$ cat src/rtl/char_palette_arbiter.sv
// Round-robin arbiter sharing one 16-entry character palette between two sprite requesters.
// Optional grant counters are built when PAL_GRANT_CNT_EN is defined.
module char_palette_arbiter #(
   parameter logic [3:0] TRANSP_INDEX = 4'h0
`ifdef PAL_GRANT_CNT_EN
   ,
   parameter int unsigned CNT_W = 16
`endif
) (
   input  logic       Clk,
   input  logic       Reset_n,
   input  logic       req0,
   input  logic       req1,
   input  logic [3:0] idx0,
   input  logic [3:0] idx1,
   output logic       gnt0,
   output logic       gnt1,
   output logic [3:0] pal_index,
   input  logic [3:0] pal_red,
   input  logic [3:0] pal_green,
   input  logic [3:0] pal_blue,
   output logic       rsp_valid,
   input  logic       rsp_ready,
   output logic       rsp_id,
   output logic [3:0] rsp_red,
   output logic [3:0] rsp_green,
   output logic [3:0] rsp_blue,
   output logic       rsp_transparent
`ifdef PAL_GRANT_CNT_EN
   ,
   output logic [CNT_W-1:0] gnt_cnt0,
   output logic [CNT_W-1:0] gnt_cnt1
`endif
);

   logic       s1_valid_q, s1_valid_d;
   logic [3:0] pal_index_q, pal_index_d;
   logic       s1_id_q, s1_id_d;
   logic       last_id_q, last_id_d;
   logic       rsp_valid_q, rsp_valid_d;
   logic       rsp_id_q, rsp_id_d;
   logic [3:0] rsp_red_q, rsp_red_d;
   logic [3:0] rsp_green_q, rsp_green_d;
   logic [3:0] rsp_blue_q, rsp_blue_d;
   logic       rsp_transparent_q, rsp_transparent_d;
   logic       s2_free, s1_free, grant_en;

   assign s2_free  = ~rsp_valid_q | rsp_ready;
   assign s1_free  = ~s1_valid_q | s2_free;
   assign grant_en = Reset_n & s1_free;

   // On a tie the requester that did not win last time goes first.
   assign gnt0 = grant_en & req0 & (~req1 | last_id_q);
   assign gnt1 = grant_en & req1 & (~req0 | ~last_id_q);

   always_comb begin
      s1_valid_d        = s1_valid_q;
      pal_index_d       = pal_index_q;
      s1_id_d           = s1_id_q;
      last_id_d         = last_id_q;
      rsp_valid_d       = rsp_valid_q;
      rsp_id_d          = rsp_id_q;
      rsp_red_d         = rsp_red_q;
      rsp_green_d       = rsp_green_q;
      rsp_blue_d        = rsp_blue_q;
      rsp_transparent_d = rsp_transparent_q;

      if (s1_free) begin
         if (gnt0 | gnt1) begin
            s1_valid_d  = 1'b1;
            pal_index_d = gnt1 ? idx1 : idx0;
            s1_id_d     = gnt1;
            last_id_d   = gnt1;
         end else begin
            s1_valid_d  = 1'b0;
         end
      end

      if (s2_free) begin
         rsp_valid_d = s1_valid_q;
         if (s1_valid_q) begin
            rsp_id_d          = s1_id_q;
            rsp_red_d         = pal_red;
            rsp_green_d       = pal_green;
            rsp_blue_d        = pal_blue;
            rsp_transparent_d = (pal_index_q == TRANSP_INDEX);
         end
      end
   end

   always_ff @(posedge Clk) begin
      if (!Reset_n) begin
         s1_valid_q        <= 1'b0;
         pal_index_q       <= 4'h0;
         s1_id_q           <= 1'b0;
         last_id_q         <= 1'b1;
         rsp_valid_q       <= 1'b0;
         rsp_id_q          <= 1'b0;
         rsp_red_q         <= 4'h0;
         rsp_green_q       <= 4'h0;
         rsp_blue_q        <= 4'h0;
         rsp_transparent_q <= 1'b0;
      end else begin
         s1_valid_q        <= s1_valid_d;
         pal_index_q       <= pal_index_d;
         s1_id_q           <= s1_id_d;
         last_id_q         <= last_id_d;
         rsp_valid_q       <= rsp_valid_d;
         rsp_id_q          <= rsp_id_d;
         rsp_red_q         <= rsp_red_d;
         rsp_green_q       <= rsp_green_d;
         rsp_blue_q        <= rsp_blue_d;
         rsp_transparent_q <= rsp_transparent_d;
      end
   end

   assign pal_index       = pal_index_q;
   assign rsp_valid       = rsp_valid_q;
   assign rsp_id          = rsp_id_q;
   assign rsp_red         = rsp_red_q;
   assign rsp_green       = rsp_green_q;
   assign rsp_blue        = rsp_blue_q;
   assign rsp_transparent = rsp_transparent_q;

`ifdef PAL_GRANT_CNT_EN
   localparam logic [CNT_W-1:0] CntOne = {{(CNT_W-1){1'b0}}, 1'b1};

   logic [CNT_W-1:0] gnt_cnt0_q, gnt_cnt0_d;
   logic [CNT_W-1:0] gnt_cnt1_q, gnt_cnt1_d;

   // Free-running wrap at 2^CNT_W.
   always_comb begin
      gnt_cnt0_d = gnt_cnt0_q;
      gnt_cnt1_d = gnt_cnt1_q;
      if (gnt0) gnt_cnt0_d = gnt_cnt0_q + CntOne;
      if (gnt1) gnt_cnt1_d = gnt_cnt1_q + CntOne;
   end

   always_ff @(posedge Clk) begin
      if (!Reset_n) begin
         gnt_cnt0_q <= '0;
         gnt_cnt1_q <= '0;
      end else begin
         gnt_cnt0_q <= gnt_cnt0_d;
         gnt_cnt1_q <= gnt_cnt1_d;
      end
   end

   assign gnt_cnt0 = gnt_cnt0_q;
   assign gnt_cnt1 = gnt_cnt1_q;
`endif

endmodule
$ cat config.mk
export PLATFORM = ihp-sg13g2
export DESIGN_NAME = char_palette_arbiter
export DESIGN_NICKNAME = d
export VERILOG_FILES = /design/src/rtl/char_palette_arbiter.sv
export SDC_FILE = /design/constraint.sdc
export NUM_CORES = 1
export LEC_CHECK = 0
export ABC_AREA = 1
export BUFFER_PORTS_ARGS = -buffer_cell sg13g2_buf_2
export CORE_UTILIZATION = 49
export CTS_CLUSTER_DIAMETER = 60
export DETAILED_ROUTE_END_ITERATION = 16
export GPL_ROUTABILITY_DRIVEN = 0
export PLACE_DENSITY = 0.9
export SLEW_MARGIN = 20
export SYNTH_ARGS = -nofsm -noshare
export SYNTH_HDL_FRONTEND = slang
export SYNTH_SLANG_ARGS = --single-unit
$ cat constraint.sdc
create_clock -name Clk -period 0.9 [get_ports Clk]
set_input_delay 0.135 -clock Clk [delete_from_list [all_inputs] [get_ports Clk]]
set_output_delay 0.135 -clock Clk [all_outputs]
set_load 0.05 [all_outputs]
==> Word level (Yosys, flattened, before mapping) <==
Index checks and enable logic that the tools add are counted.
{ "word_totals": {"out_inout_bits": 21, "inputBits": 25, "regBits": 22} }
{ "op_classes": {"n_reduce_logical": 3, "bitwise": 15, "mux": 2} }
{ "op_table": {"columns": ["cell", "count"], "rows": [
  ["1-bit bitwise AND", 5],
  ["1-bit NOT", 5],
  ["1-bit bitwise OR", 5],
  ["4-bit logical NOT", 1],
  ["4-bit two-way mux", 1],
  ["2-bit AND reduction", 2],
  ["1-bit two-way mux", 1]
]} }

==> Logic depth before layout (Yosys ltp) <==
Gate-level depths: netlist (run 1).
{ "logic_depth": {"word_depth": 8, "depth_mapped": 8} }

==> Worst setup path before layout (run 1) <==
No wires, ideal clock.
{ "synth_path": {"path_kind": "register to register", "from": "register rsp_valid_q (netlist: rsp_valid)", "to": "register pal_index_q[0] (netlist: pal_index[0])", "path_slack_ps": -153, "arrival_ps": 933, "stages_incl_launch_ff": 7, "setup_time_ps": 120, "synth_period_minus_slack_ps": 1053, "required_time_ps": 780, "path_cell_list": "dfrbpq_1 nand3_1 nand2_1 nor2b_2 nand2_1 nor2b_1 nor2_1"} }
{ "synth_via": {"elab_chain_len": 8} }
{ "synth_lines": {"columns": ["item", "line", "text"], "rows": [
  ["from (decl)", "40", "logic rsp_valid_q, rsp_valid_d;"],
  ["from (signal assigned)", "108", "rsp_valid_q <= rsp_valid_d;"],
  ["1-bit NOT *", "48", "assign s2_free = ~rsp_valid_q | rsp_ready;"],
  ["1-bit bitwise OR *", "48", null],
  ["1-bit bitwise OR *", "49", "assign s1_free = ~s1_valid_q | s2_free;"],
  ["1-bit bitwise AND *", "50", "assign grant_en = Reset_n & s1_free;"],
  ["1-bit bitwise AND * (2 in series)", "54", "assign gnt1 = grant_en & req1 & (~req0 | ~last_id_q);"],
  ["named net gnt1", "17", "output logic gnt1,"],
  ["1-bit bitwise OR", "69", "if (gnt0 | gnt1) begin"],
  ["2-bit AND reduction (no source line)", null, null],
  ["to (signal assigned)", "105", "pal_index_q <= pal_index_d;"],
  ["to (decl)", "37", "logic [3:0] pal_index_q, pal_index_d;"]
]} }
Mark *: on every way through the listed nets, which the timed path passes. The rest lies on a longest branch.
A chain may end at the register's enable or synchronous reset.

==> Worst setup path in the final report (run 1) <==
{ "layout_path": {"from": "register rsp_valid_q (netlist: rsp_valid)", "to": "register pal_index_q[2] (netlist: pal_index[2])"} }
{ "layout_via": {"elab_chain_len": 8} }
{ "layout_lines": {"columns": ["item", "line"], "rows": [
  ["1-bit NOT *", "48"],
  ["1-bit bitwise OR *", "48"],
  ["1-bit bitwise OR *", "49"],
  ["1-bit bitwise AND", "50"],
  ["1-bit bitwise AND, on equally long branches (2 in series)", "53, 54"],
  ["1-bit bitwise OR", "69"],
  ["2-bit AND reduction (no source line)", null]
]} }
Mark *: on every way between the ends. The rest lies on a longest branch, timed or not.

==> flow_metrics.tcl, run 1 <==
set metrics [dict create \
    core_area_sq_um 3774 \
    tritoncts "done" \
    io_pins 46 \
    antenna_found_initial 0 \
    grt_max_degree 9 \
    synth_cells 128 \
    vias 1028 \
    layout.nets 240 \
    rsz0062_at_grt "true" \
    synthesis.area_sq_um 1947 \
    drc 0 \
    clk_pin_slew_ns 0.07 \
    routed_via_density 4.759 \
    worstReg2RegEnd "pal_index[2]" \
    relSlewSlack_pct 90.35 \
    worstHoldEndpoint "rsp_green[3]" \
    overflow 0 \
    rows 16 \
    regArea_sq_um 1083 \
    dr.first_iter.drc_count 73 \
    drv_fanout 0 \
    post_synth.cell_area_avg_sq_um 15.21 \
    firstDrtPassIters 4 \
    period_share_pct 103.2 \
    fin_skew_ns 0.003686 \
    crit_type "flop to flop" \
    cp-end-kind "flop" \
    timing.reg2reg.worst_path_depth 8 \
    first_global_vias 1024 \
    taps 0 \
    grt_first_pass_wirelength_um 6717 \
    wl_per_cell_um 20.34 \
    ir_worst_vdd_mv 7.960 \
    synth_seq_area_share_pct 55.36 \
    route.metal4.wl_um 73 \
    r2r_setup_slack_ns -0.03 \
    finalWorstSetupSlack_ns -0.02845 \
    die_w_um 98.04 \
    numPortBuffers 45 \
    fin_util_pct 72.55 \
    critPathArrivalTime_ns 1.00 \
    slew_violations 0 \
    dp_hpwl_um 3546 \
    final_hold_viol_count 0 \
    p_leak_nw 78.18 \
    htreeDepth 2 \
    setup_violations 4 \
    routed_wirelength_um 4394 \
    cts_buffers 5 \
    start_util_pct 51.59 \
    nFillCells 201 \
    wl_metal2_um 2624 \
    clock_sinks 22 \
    hold_buffers 0 \
    antenna_cells 0 \
    yosys_register_bits 22 \
    r2r-start "rsp_valid" \
    cellPowerDensity_nw_per_um2 772.9 \
    root_buffer "buf_2" \
    netlist-cell-type-count 19 \
    clock_latency_ns 0.19 \
    track_usage_pct 6.560 \
    period_needed_ns 0.9285 \
    min_from "pal_green[3]" \
    min_path_cells 3 \
    cp.required_ns 0.98 \
    total_power_mw 2.116 \
    cts_buffer_depth 2 \
    multi_input_comb_area_sq_um 702.2 \
    outcome "complete, but fails checks" \
    dieArea_sq_um 9611 \
    min_path_type "primary input to flop" \
    wl_metal3_um 1696 \
    yosys_warnings 1 \
    critPathLaunchType "flop" \
    area_growth_pct 40.63 \
    violations "setup timing" \
    worstPathMaxFanout 3 \
    fmax_ghz 1.077 \
    drv_cap 0 \
    ant_nets 0 \
    worst_pin_slew_ns 0.2419 \
    cp-startpoint "rsp_valid" \
    final_layout_size_suffix_gt1_share_pct 35.65 \
    die_h_um 98.04 \
]
-- where the power goes --
part           switching [mW]  internal (mW)
registers              0.0259           1.39
clock network           0.204          0.130
logic                   0.235          0.126
-- per-stage QoR --
| stage | instance area [sq um] | worst slack [ns] | std cells | TNS [ns] | hold WS [ns] |
|---|---|---|---|---|---|
| final | 2738 | -0.02845 | 216 | -0.06303 | 0.1380 |
| after global routing | 2738 | -0.1177 | 216 | -0.6394 | 0.1186 |
| after CTS | 2691 | -0.03416 | 213 | -0.03416 | 0.1317 |
| after detailed placement | 2522 | -0.02417 | 197 | -0.02417 | 0.2780 |
| after global placement | 2522 | 0.03794 | 197 | 0 | 0.2746 |
| after floorplan | 2105 | -0.04551 | 149 | -0.1820 | 0.2501 |
-- registers in the layout, indices dropped and copies added (netlist names) --
| signal | cells |
|---|---|
| rsp_green | 4 |
| rsp_blue | 4 |
| s1_id_q | 1 |
| rsp_valid | 1 |
| rsp_red | 4 |
| pal_index | 4 |
| rsp_transparent | 1 |
| rsp_id | 1 |
| s1_valid_q | 1 |
| last_id_q | 1 |
-- synth_stat cells --
master	number	share of area [%]
buf_2	2	0.93
nor2b_2	2	1.3
nor2_1	7	2.6
a21oi_1	16	7.5
tiehi	1	0.37
buf_1	1	0.37
nand3_1	3	1.4
nor2_2	1	0.56
nand2_2	2	1.1
inv_4	2	1.1
o21ai_1	15	7.0
nor3_1	1	0.47
a21oi_2	2	1.5
dfrbpq_1	22	55
nor2b_1	4	1.9
nand2_1	24	8.9
inv_1	21	5.9
buf_8	1	1.2
nor4_1	1	0.56
-- cells in the final DEF (no fill, tap or decap), types with 3 or more instances in the layout --
master / netlist / layout
nor2_2: 1 / 3
nor2b_1: 4 / 4
dfrbpq_1: 22 / 19
nand2_1: 24 / 19
nand3_1: 3 / 3
tiehi: 1 / 22
nor2_1: 7 / 5
o21ai_1: 15 / 15
buf_2: 2 / 52
buf_1: 1 / 13
nand2_2: 2 / 7
inv_1: 21 / 21
a21oi_1: 16 / 16
dfrbpq_2: 0 / 3
-- how the worst max path moves through the flow --
stage / endpoint / depth (start not counted)
after CTS: gnt0 / 6
after global routing: pal_index[2] / 8
after global placement: pal_index[1] / 6
after detailed placement: pal_index[2] / 8
final: pal_index[2] / 8
after floorplan: pal_index[0] / 6
-- worst max-delay path: stages, from the launching register on --
cell      delay [ns]
dfrbpq_2        0.21
nand3_1         0.13
buf_2           0.12
nand3_1         0.07
buf_2           0.10
nand2_2         0.04
nand2_1         0.03
nor2b_1         0.04
nor2_1          0.07
-- cell type report --
class,instances,share of cell area (%)
Inverter,23,5.103
Timing Repair Buffer,63,21.54
Clock buffer,6,1.922
Clock inverter,2,0.3976
Multi-Input combinational cell,78,25.65
Tie cell,22,5.832
Sequential cell,22,39.56
-- cell families after synthesis --
| group | count (synthesis) | synth area share, % |
|---|---|---|
| and+or+nand+nor | 45 | 18.83 |
| AOI/OAI and AO/OA | 33 | 15.94 |
| DFF | 22 | 55.36 |
| buffers and inverters | 27 | 9.506 |
| other | 1 | 0.3728 |
-- routing by layer --
metal   GRT usage, %  vias up  part of all wire, %
Metal5             0        -                    0
Metal4             0        0                  1.7
Metal3         8.549       12                   39
Metal2         19.11      444                   60
Metal1             -      572                    -
-- timing repair --
action / 4_1_cts / 5_1_grt
pin swaps: 3 / 2
gates resized for setup: 10 / 8
endpoints found under the setup margin: 5 / 12
setup buffers: 8 / 3
Note: power is estimated with default switching activity, not from simulation.
==> run 2, diff against run 1 <==
--- a/config.mk
+++ b/config.mk
@@ -12,6 +12,7 @@
 export DETAILED_ROUTE_END_ITERATION = 16
 export GPL_ROUTABILITY_DRIVEN = 0
 export PLACE_DENSITY = 0.9
+export SKIP_LAST_GASP = 1
 export SLEW_MARGIN = 20
 export SYNTH_ARGS = -nofsm -noshare
 export SYNTH_HDL_FRONTEND = slang
==> run 2 against run 1 <==
Net effect:
- the flow still finishes with violations (setup timing)
- sequential power barely moved
- register-to-register slack lost 0.02 ns
- clock power rose by 1%
==> flow_metrics.tcl, run 2 (same netlist as run 1, synthesis figures left out) <==
set metrics [dict create \
    finalWorstSetupSlack_ns -0.04859 \
    clock_latency_ns 0.20 \
    drv_cap 0 \
    relSlewSlack_pct 89.34 \
    regArea_sq_um 1083 \
    swShare_pct 22.24 \
    ant_nets 0 \
    layout.nets 240 \
    multi_input_comb_area_sq_um 698.5 \
    routed_via_density 4.782 \
    cts_buffers 5 \
    antenna_found_initial 0 \
    cp-end-kind "flop" \
    grt_first_pass_wirelength_um 6703 \
    crit_type "flop to flop" \
    fmax_ghz 1.054 \
    clk_pin_slew_ns 0.07 \
    wl_per_cell_um 20.58 \
    ir_worst_vdd_mv 8.056 \
    layout_commonest_cell "buf_2" \
    final_layout_size_suffix_gt1_share_pct 35.19 \
    drc 0 \
    nFillCells 202 \
    root_buffer "buf_2" \
    taps 0 \
    tritoncts "done" \
    worst_pin_slew_ns 0.2673 \
    mostFrequentLayoutCells "53 x buf_2, 22 x tiehi, 21 x inv_1" \
    period_needed_ns 0.9486 \
    cts_buffer_depth 2 \
    dp_hpwl_um 3546 \
    power_switching_uw 471.5 \
    track_usage_pct 6.548 \
    area_growth_pct 40.17 \
    numPortBuffers 45 \
    grt_max_degree 9 \
    htreeDepth 2 \
    clock_sinks 22 \
    cellPowerDensity_nw_per_um2 777.0 \
    setup_violations 6 \
    start_util_pct 51.59 \
    outcome "complete, but fails checks" \
    rsz0062_at_grt "true" \
    cp.required_ns 0.99 \
    fin_hold_ws_ns 0.1374 \
    hold_buffers 0 \
    rows 16 \
    routed_wirelength_um 4446 \
    period_share_pct 105.4 \
    die_w_um 98.04 \
    fin_util_pct 72.31 \
    critPathLaunchType "flop" \
    slew_violations 0 \
    p_int_mw 1.649 \
    violations "setup timing" \
    dieArea_sq_um 9611 \
    first_global_vias 1024 \
    seq_power_share_pct 67.0 \
    vias 1033 \
    drv_fanout 0 \
    instances_no_fill 216 \
    antenna_cells 0 \
    power_frac_clock_pct 16.1 \
    min_path_type "primary input to flop" \
    final_hold_viol_count 0 \
    core_area_sq_um 3774 \
    firstDrtPassIters 4 \
    overflow 0 \
    io_pins 46 \
    critPathArrivalTime_ns 1.04 \
    fin_skew_ns 0.009259 \
    p_leak_nw 78.73 \
    worstPathMaxFanout 3 \
    pwr-share-comb_pct 17.0 \
    dr.first_iter.drc_count 99 \
    die_h_um 98.04 \
    place_inst 197 \
]
## run 2: changes by cell type in the layout (fill, tap and decap cells not counted)
cell     before  now
buf_2        52   53
nand2_1      19   20
nand2_2       7    6
buf_4         2    1
## run 2: through the flow
stage                     power, mW  setup slack (ns)  TNS [ns]  cell area (sq um)
after floorplan               1.657          -0.04551   -0.1820               2105
after global placement        1.763           0.03794         0               2522
after detailed placement      1.777          -0.02417  -0.02417               2522
after CTS                     2.113          -0.04340  -0.04340               2689
after global routing          2.200           -0.1198   -0.6614               2729
final                         2.120          -0.04859   -0.1311               2729
## run 2: power by group through the flow
stage	logic, mW	clock network, mW	registers, mW
after CTS	0.351	0.344	1.42
after global placement	0.323	0	1.44
after floorplan	0.123	0	1.53
after global routing	0.390	0.389	1.42
after detailed placement	0.334	0	1.44
final	0.360	0.340	1.42
## run 2: layout make-up
type,instances,share of cell area [%]
Inverter,23,5.120
Tie cell,22,5.851
Clock inverter,2,0.3989
Sequential cell,22,39.69
Multi-Input combinational cell,78,25.60
Timing Repair Buffer,63,21.41
Clock buffer,6,1.928
## run 2: routing by layer
| metal | GRT usage [%] | routed length, um | vias up |
|---|---|---|---|
| Metal1 | - | - | 570 |
| Metal5 | 0 | 0 | - |
| Metal4 | 0 | 64 | 0 |
| Metal3 | 8.627 | 1702 | 13 |
| Metal2 | 18.96 | 2679 | 450 |
## run 2: repair_timing
item | CTS | global route
setup endpoints to repair | 5 | 12
setup buffers | 8 | 3
pin swaps | 2 | 3
resized for setup | 9 | 7
## run 2: critical path: stages (launching register included)
cell,delay (ns)
dfrbpq_2,0.21
nand3_1,0.07
buf_2,0.09
nand3_1,0.13
buf_2,0.12
nand2_2,0.03
nand2_1,0.04
nor2b_1,0.08
nor2_1,0.06
## run 2: final timing paths
check                from            to  slack [ns]  cells after the start
min reg2reg   rsp_blue[1]   rsp_blue[1]        0.29                      2
max reg2reg    s1_valid_q  pal_index[2]       -0.05                      8
min          pal_green[3]  rsp_green[3]        0.14                      3
max            s1_valid_q  pal_index[2]       -0.05                      8
==> run 3, diff against run 2 <==
--- a/config.mk
+++ b/config.mk
@@ -7,6 +7,7 @@
 export LEC_CHECK = 0
 export ABC_AREA = 1
 export BUFFER_PORTS_ARGS = -buffer_cell sg13g2_buf_2
+export CORE_MARGIN = 35
 export CORE_UTILIZATION = 49
 export CTS_CLUSTER_DIAMETER = 60
 export DETAILED_ROUTE_END_ITERATION = 16
==> run 3 against run 2 <==
Net effect:
- the run still ends with setup timing unresolved
- global-route usage down 2.5 points
- cell count rose by 4.6%
- sequential share of layout area decreased by 1.9 points
- setup slack gained 0.016 ns
- non-clock buffer count rose by 10
- first-iteration DRC count is 18% lower
- die area rose by 84%
- fmax is 1.7% higher
- sequential cell count is the same
- critical path depth fell by 4
- via count up 9.1%
- critical endpoint is now gnt1
==> flow_metrics.tcl, run 3 (same netlist as run 1, synthesis figures left out) <==
set metrics [dict create \
    cts_buffers 5 \
    fin_hold_ws_ns 0.1372 \
    period_share_pct 103.7 \
    period_needed_ns 0.9329 \
    drv_cap 0 \
    drc 0 \
    first_global_vias 1059 \
    hold_buffers 0 \
    min_path_type "primary input to flop" \
    worst_pin_slew_ns 0.2236 \
    cts_buffer_depth 2 \
    antenna_cells 0 \
    layout_commonest_cell "buf_2" \
    mostFrequentLayoutCells "51 x buf_2, 22 x buf_1, 22 x tiehi" \
    path_cells "nand3_1, nand2_2, nor2b_2, buf_8" \
    routed_via_density 4.987 \
    setup_violations 6 \
    worstPathMaxFanout 3 \
    fin_skew_ns 0.005738 \
    wl_per_cell_um 24.28 \
    dieArea_sq_um 17700 \
    final_hold_viol_count 0 \
    cellPowerDensity_nw_per_um2 749.1 \
    timing.reg2reg.worst_path_depth 6 \
    clock_latency_ns 0.20 \
    cp-end-kind "primary output" \
    violations "setup timing" \
    nFillCells 151 \
    root_buffer "buf_2" \
    die_h_um 133.0 \
    final_layout_size_suffix_gt1_share_pct 35.40 \
    grt_max_degree 9 \
    grt_first_pass_wirelength_um 7617 \
    io_pins 46 \
    antenna_found_initial 0 \
    taps 0 \
    cp.required_ns 0.76 \
    track_usage_pct 4.053 \
    clock_sinks 22 \
    core_area_sq_um 3565 \
    critPathArrivalTime_ns 0.80 \
    critPathLaunchType "flop" \
    relSlewSlack_pct 91.08 \
    ant_nets 0 \
    htreeDepth 2 \
    overflow 0 \
    p_leak_nw 64.05 \
    rsz0062_at_grt "true" \
    fin_area_sq_um 2867 \
    fmax_ghz 1.072 \
    slew_violations 0 \
    tns_ns -0.08333 \
    drv_fanout 0 \
    place_inst 198 \
    numPortBuffers 45 \
    vias 1127 \
    firstDrtPassIters 4 \
    max_stage_delay_ns 0.22 \
    layout.nets 250 \
    dr.first_iter.drc_count 81 \
    clk_pin_slew_ns 0.07 \
    tritoncts "done" \
    rows 15 \
    start_util_pct 54.61 \
    ir_worst_vdd_mv 4.826 \
    crit_type "flop to primary output" \
    slowest_stage "dfrbpq_2" \
    min_path_cells 3 \
    dp_hpwl_um 4158 \
    instances_no_fill 226 \
    outcome "complete, but fails checks" \
    postPlaceCellArea_sq_um 2522 \
    finalWorstSetupSlack_ns -0.03287 \
    area_growth_pct 47.25 \
    routed_wirelength_um 5488 \
    die_w_um 133.0 \
]
[run 3: cell types whose count changed in the layout (fill, tap and decap cells not counted)]
cell     previous run  this run
buf_4               1         0
nor2_2              3         4
nor2b_2             2         4
nor2_1              5         4
nor2b_1             4         2
buf_2              53        51
buf_1              13        22
buf_8               2         6
[run 3: repair_timing]
action,in CTS,in global routing
resized for setup,11,17
cloned,0,0
setup buffers,13,10
endpoints found under the setup margin,2,19
pin swaps,4,6
[run 3: area by class of cell]
cell class / instances / area (sq um) / area share, %
sequential: 22 / 1083 / 37.78
clock buffer: 6 / 52.62 / 1.835
tie: 22 / 159.7 / 5.570
multi-input combinational: 78 / 709.4 / 24.75
timing repair buffer: 73 / 711.2 / 24.81
inverter: 23 / 139.7 / 4.873
clock inverter: 2 / 10.89 / 0.3797
[run 3: worst max-delay path: cells and delay by family (launching register included)]
family                 cells  cell delay [ns]
buffers and inverters      1             0.10
flip-flops                 1             0.22
AND/OR/NAND/NOR            3             0.29
[run 3: power by group]
part | switching [mW] | total, mW | internal [mW]
combinational | 0.249 | 0.395 | 0.146
sequential | 0.0275 | 1.42 | 1.39
clock | 0.200 | 0.330 | 0.130
[run 3: metrics by stage]
stage                     setup WS (ns)  power [mW]  util [%]
after floorplan                -0.04551       1.657         -
after global placement          0.05445       1.769     70.74
after detailed placement       0.003535       1.781     70.74
after CTS                     -0.004079       2.124     76.49
after global routing            -0.1139       2.222     80.41
final                          -0.03287       2.148     80.41
[run 3: path summary, 6_finish.rpt]
path | from | end | slack [ns]
hold reg to reg | rsp_blue[2] | rsp_blue[2] | 0.30
setup / recovery | s1_valid_q | gnt1 | -0.03
hold / removal | pal_red[1] | rsp_red[1] | 0.14
setup reg to reg | rsp_valid | rsp_red[0] | -0.01
[run 3: routing by layer]
layer,routed length [um],share of wire [%],GRT usage [%],vias to the layer above
Metal1,-,-,-,591
Metal2,2845,52,9.473,507
Metal3,2535,46,6.979,29
Metal4,107,1.9,0,0
Metal5,0,0,0,-
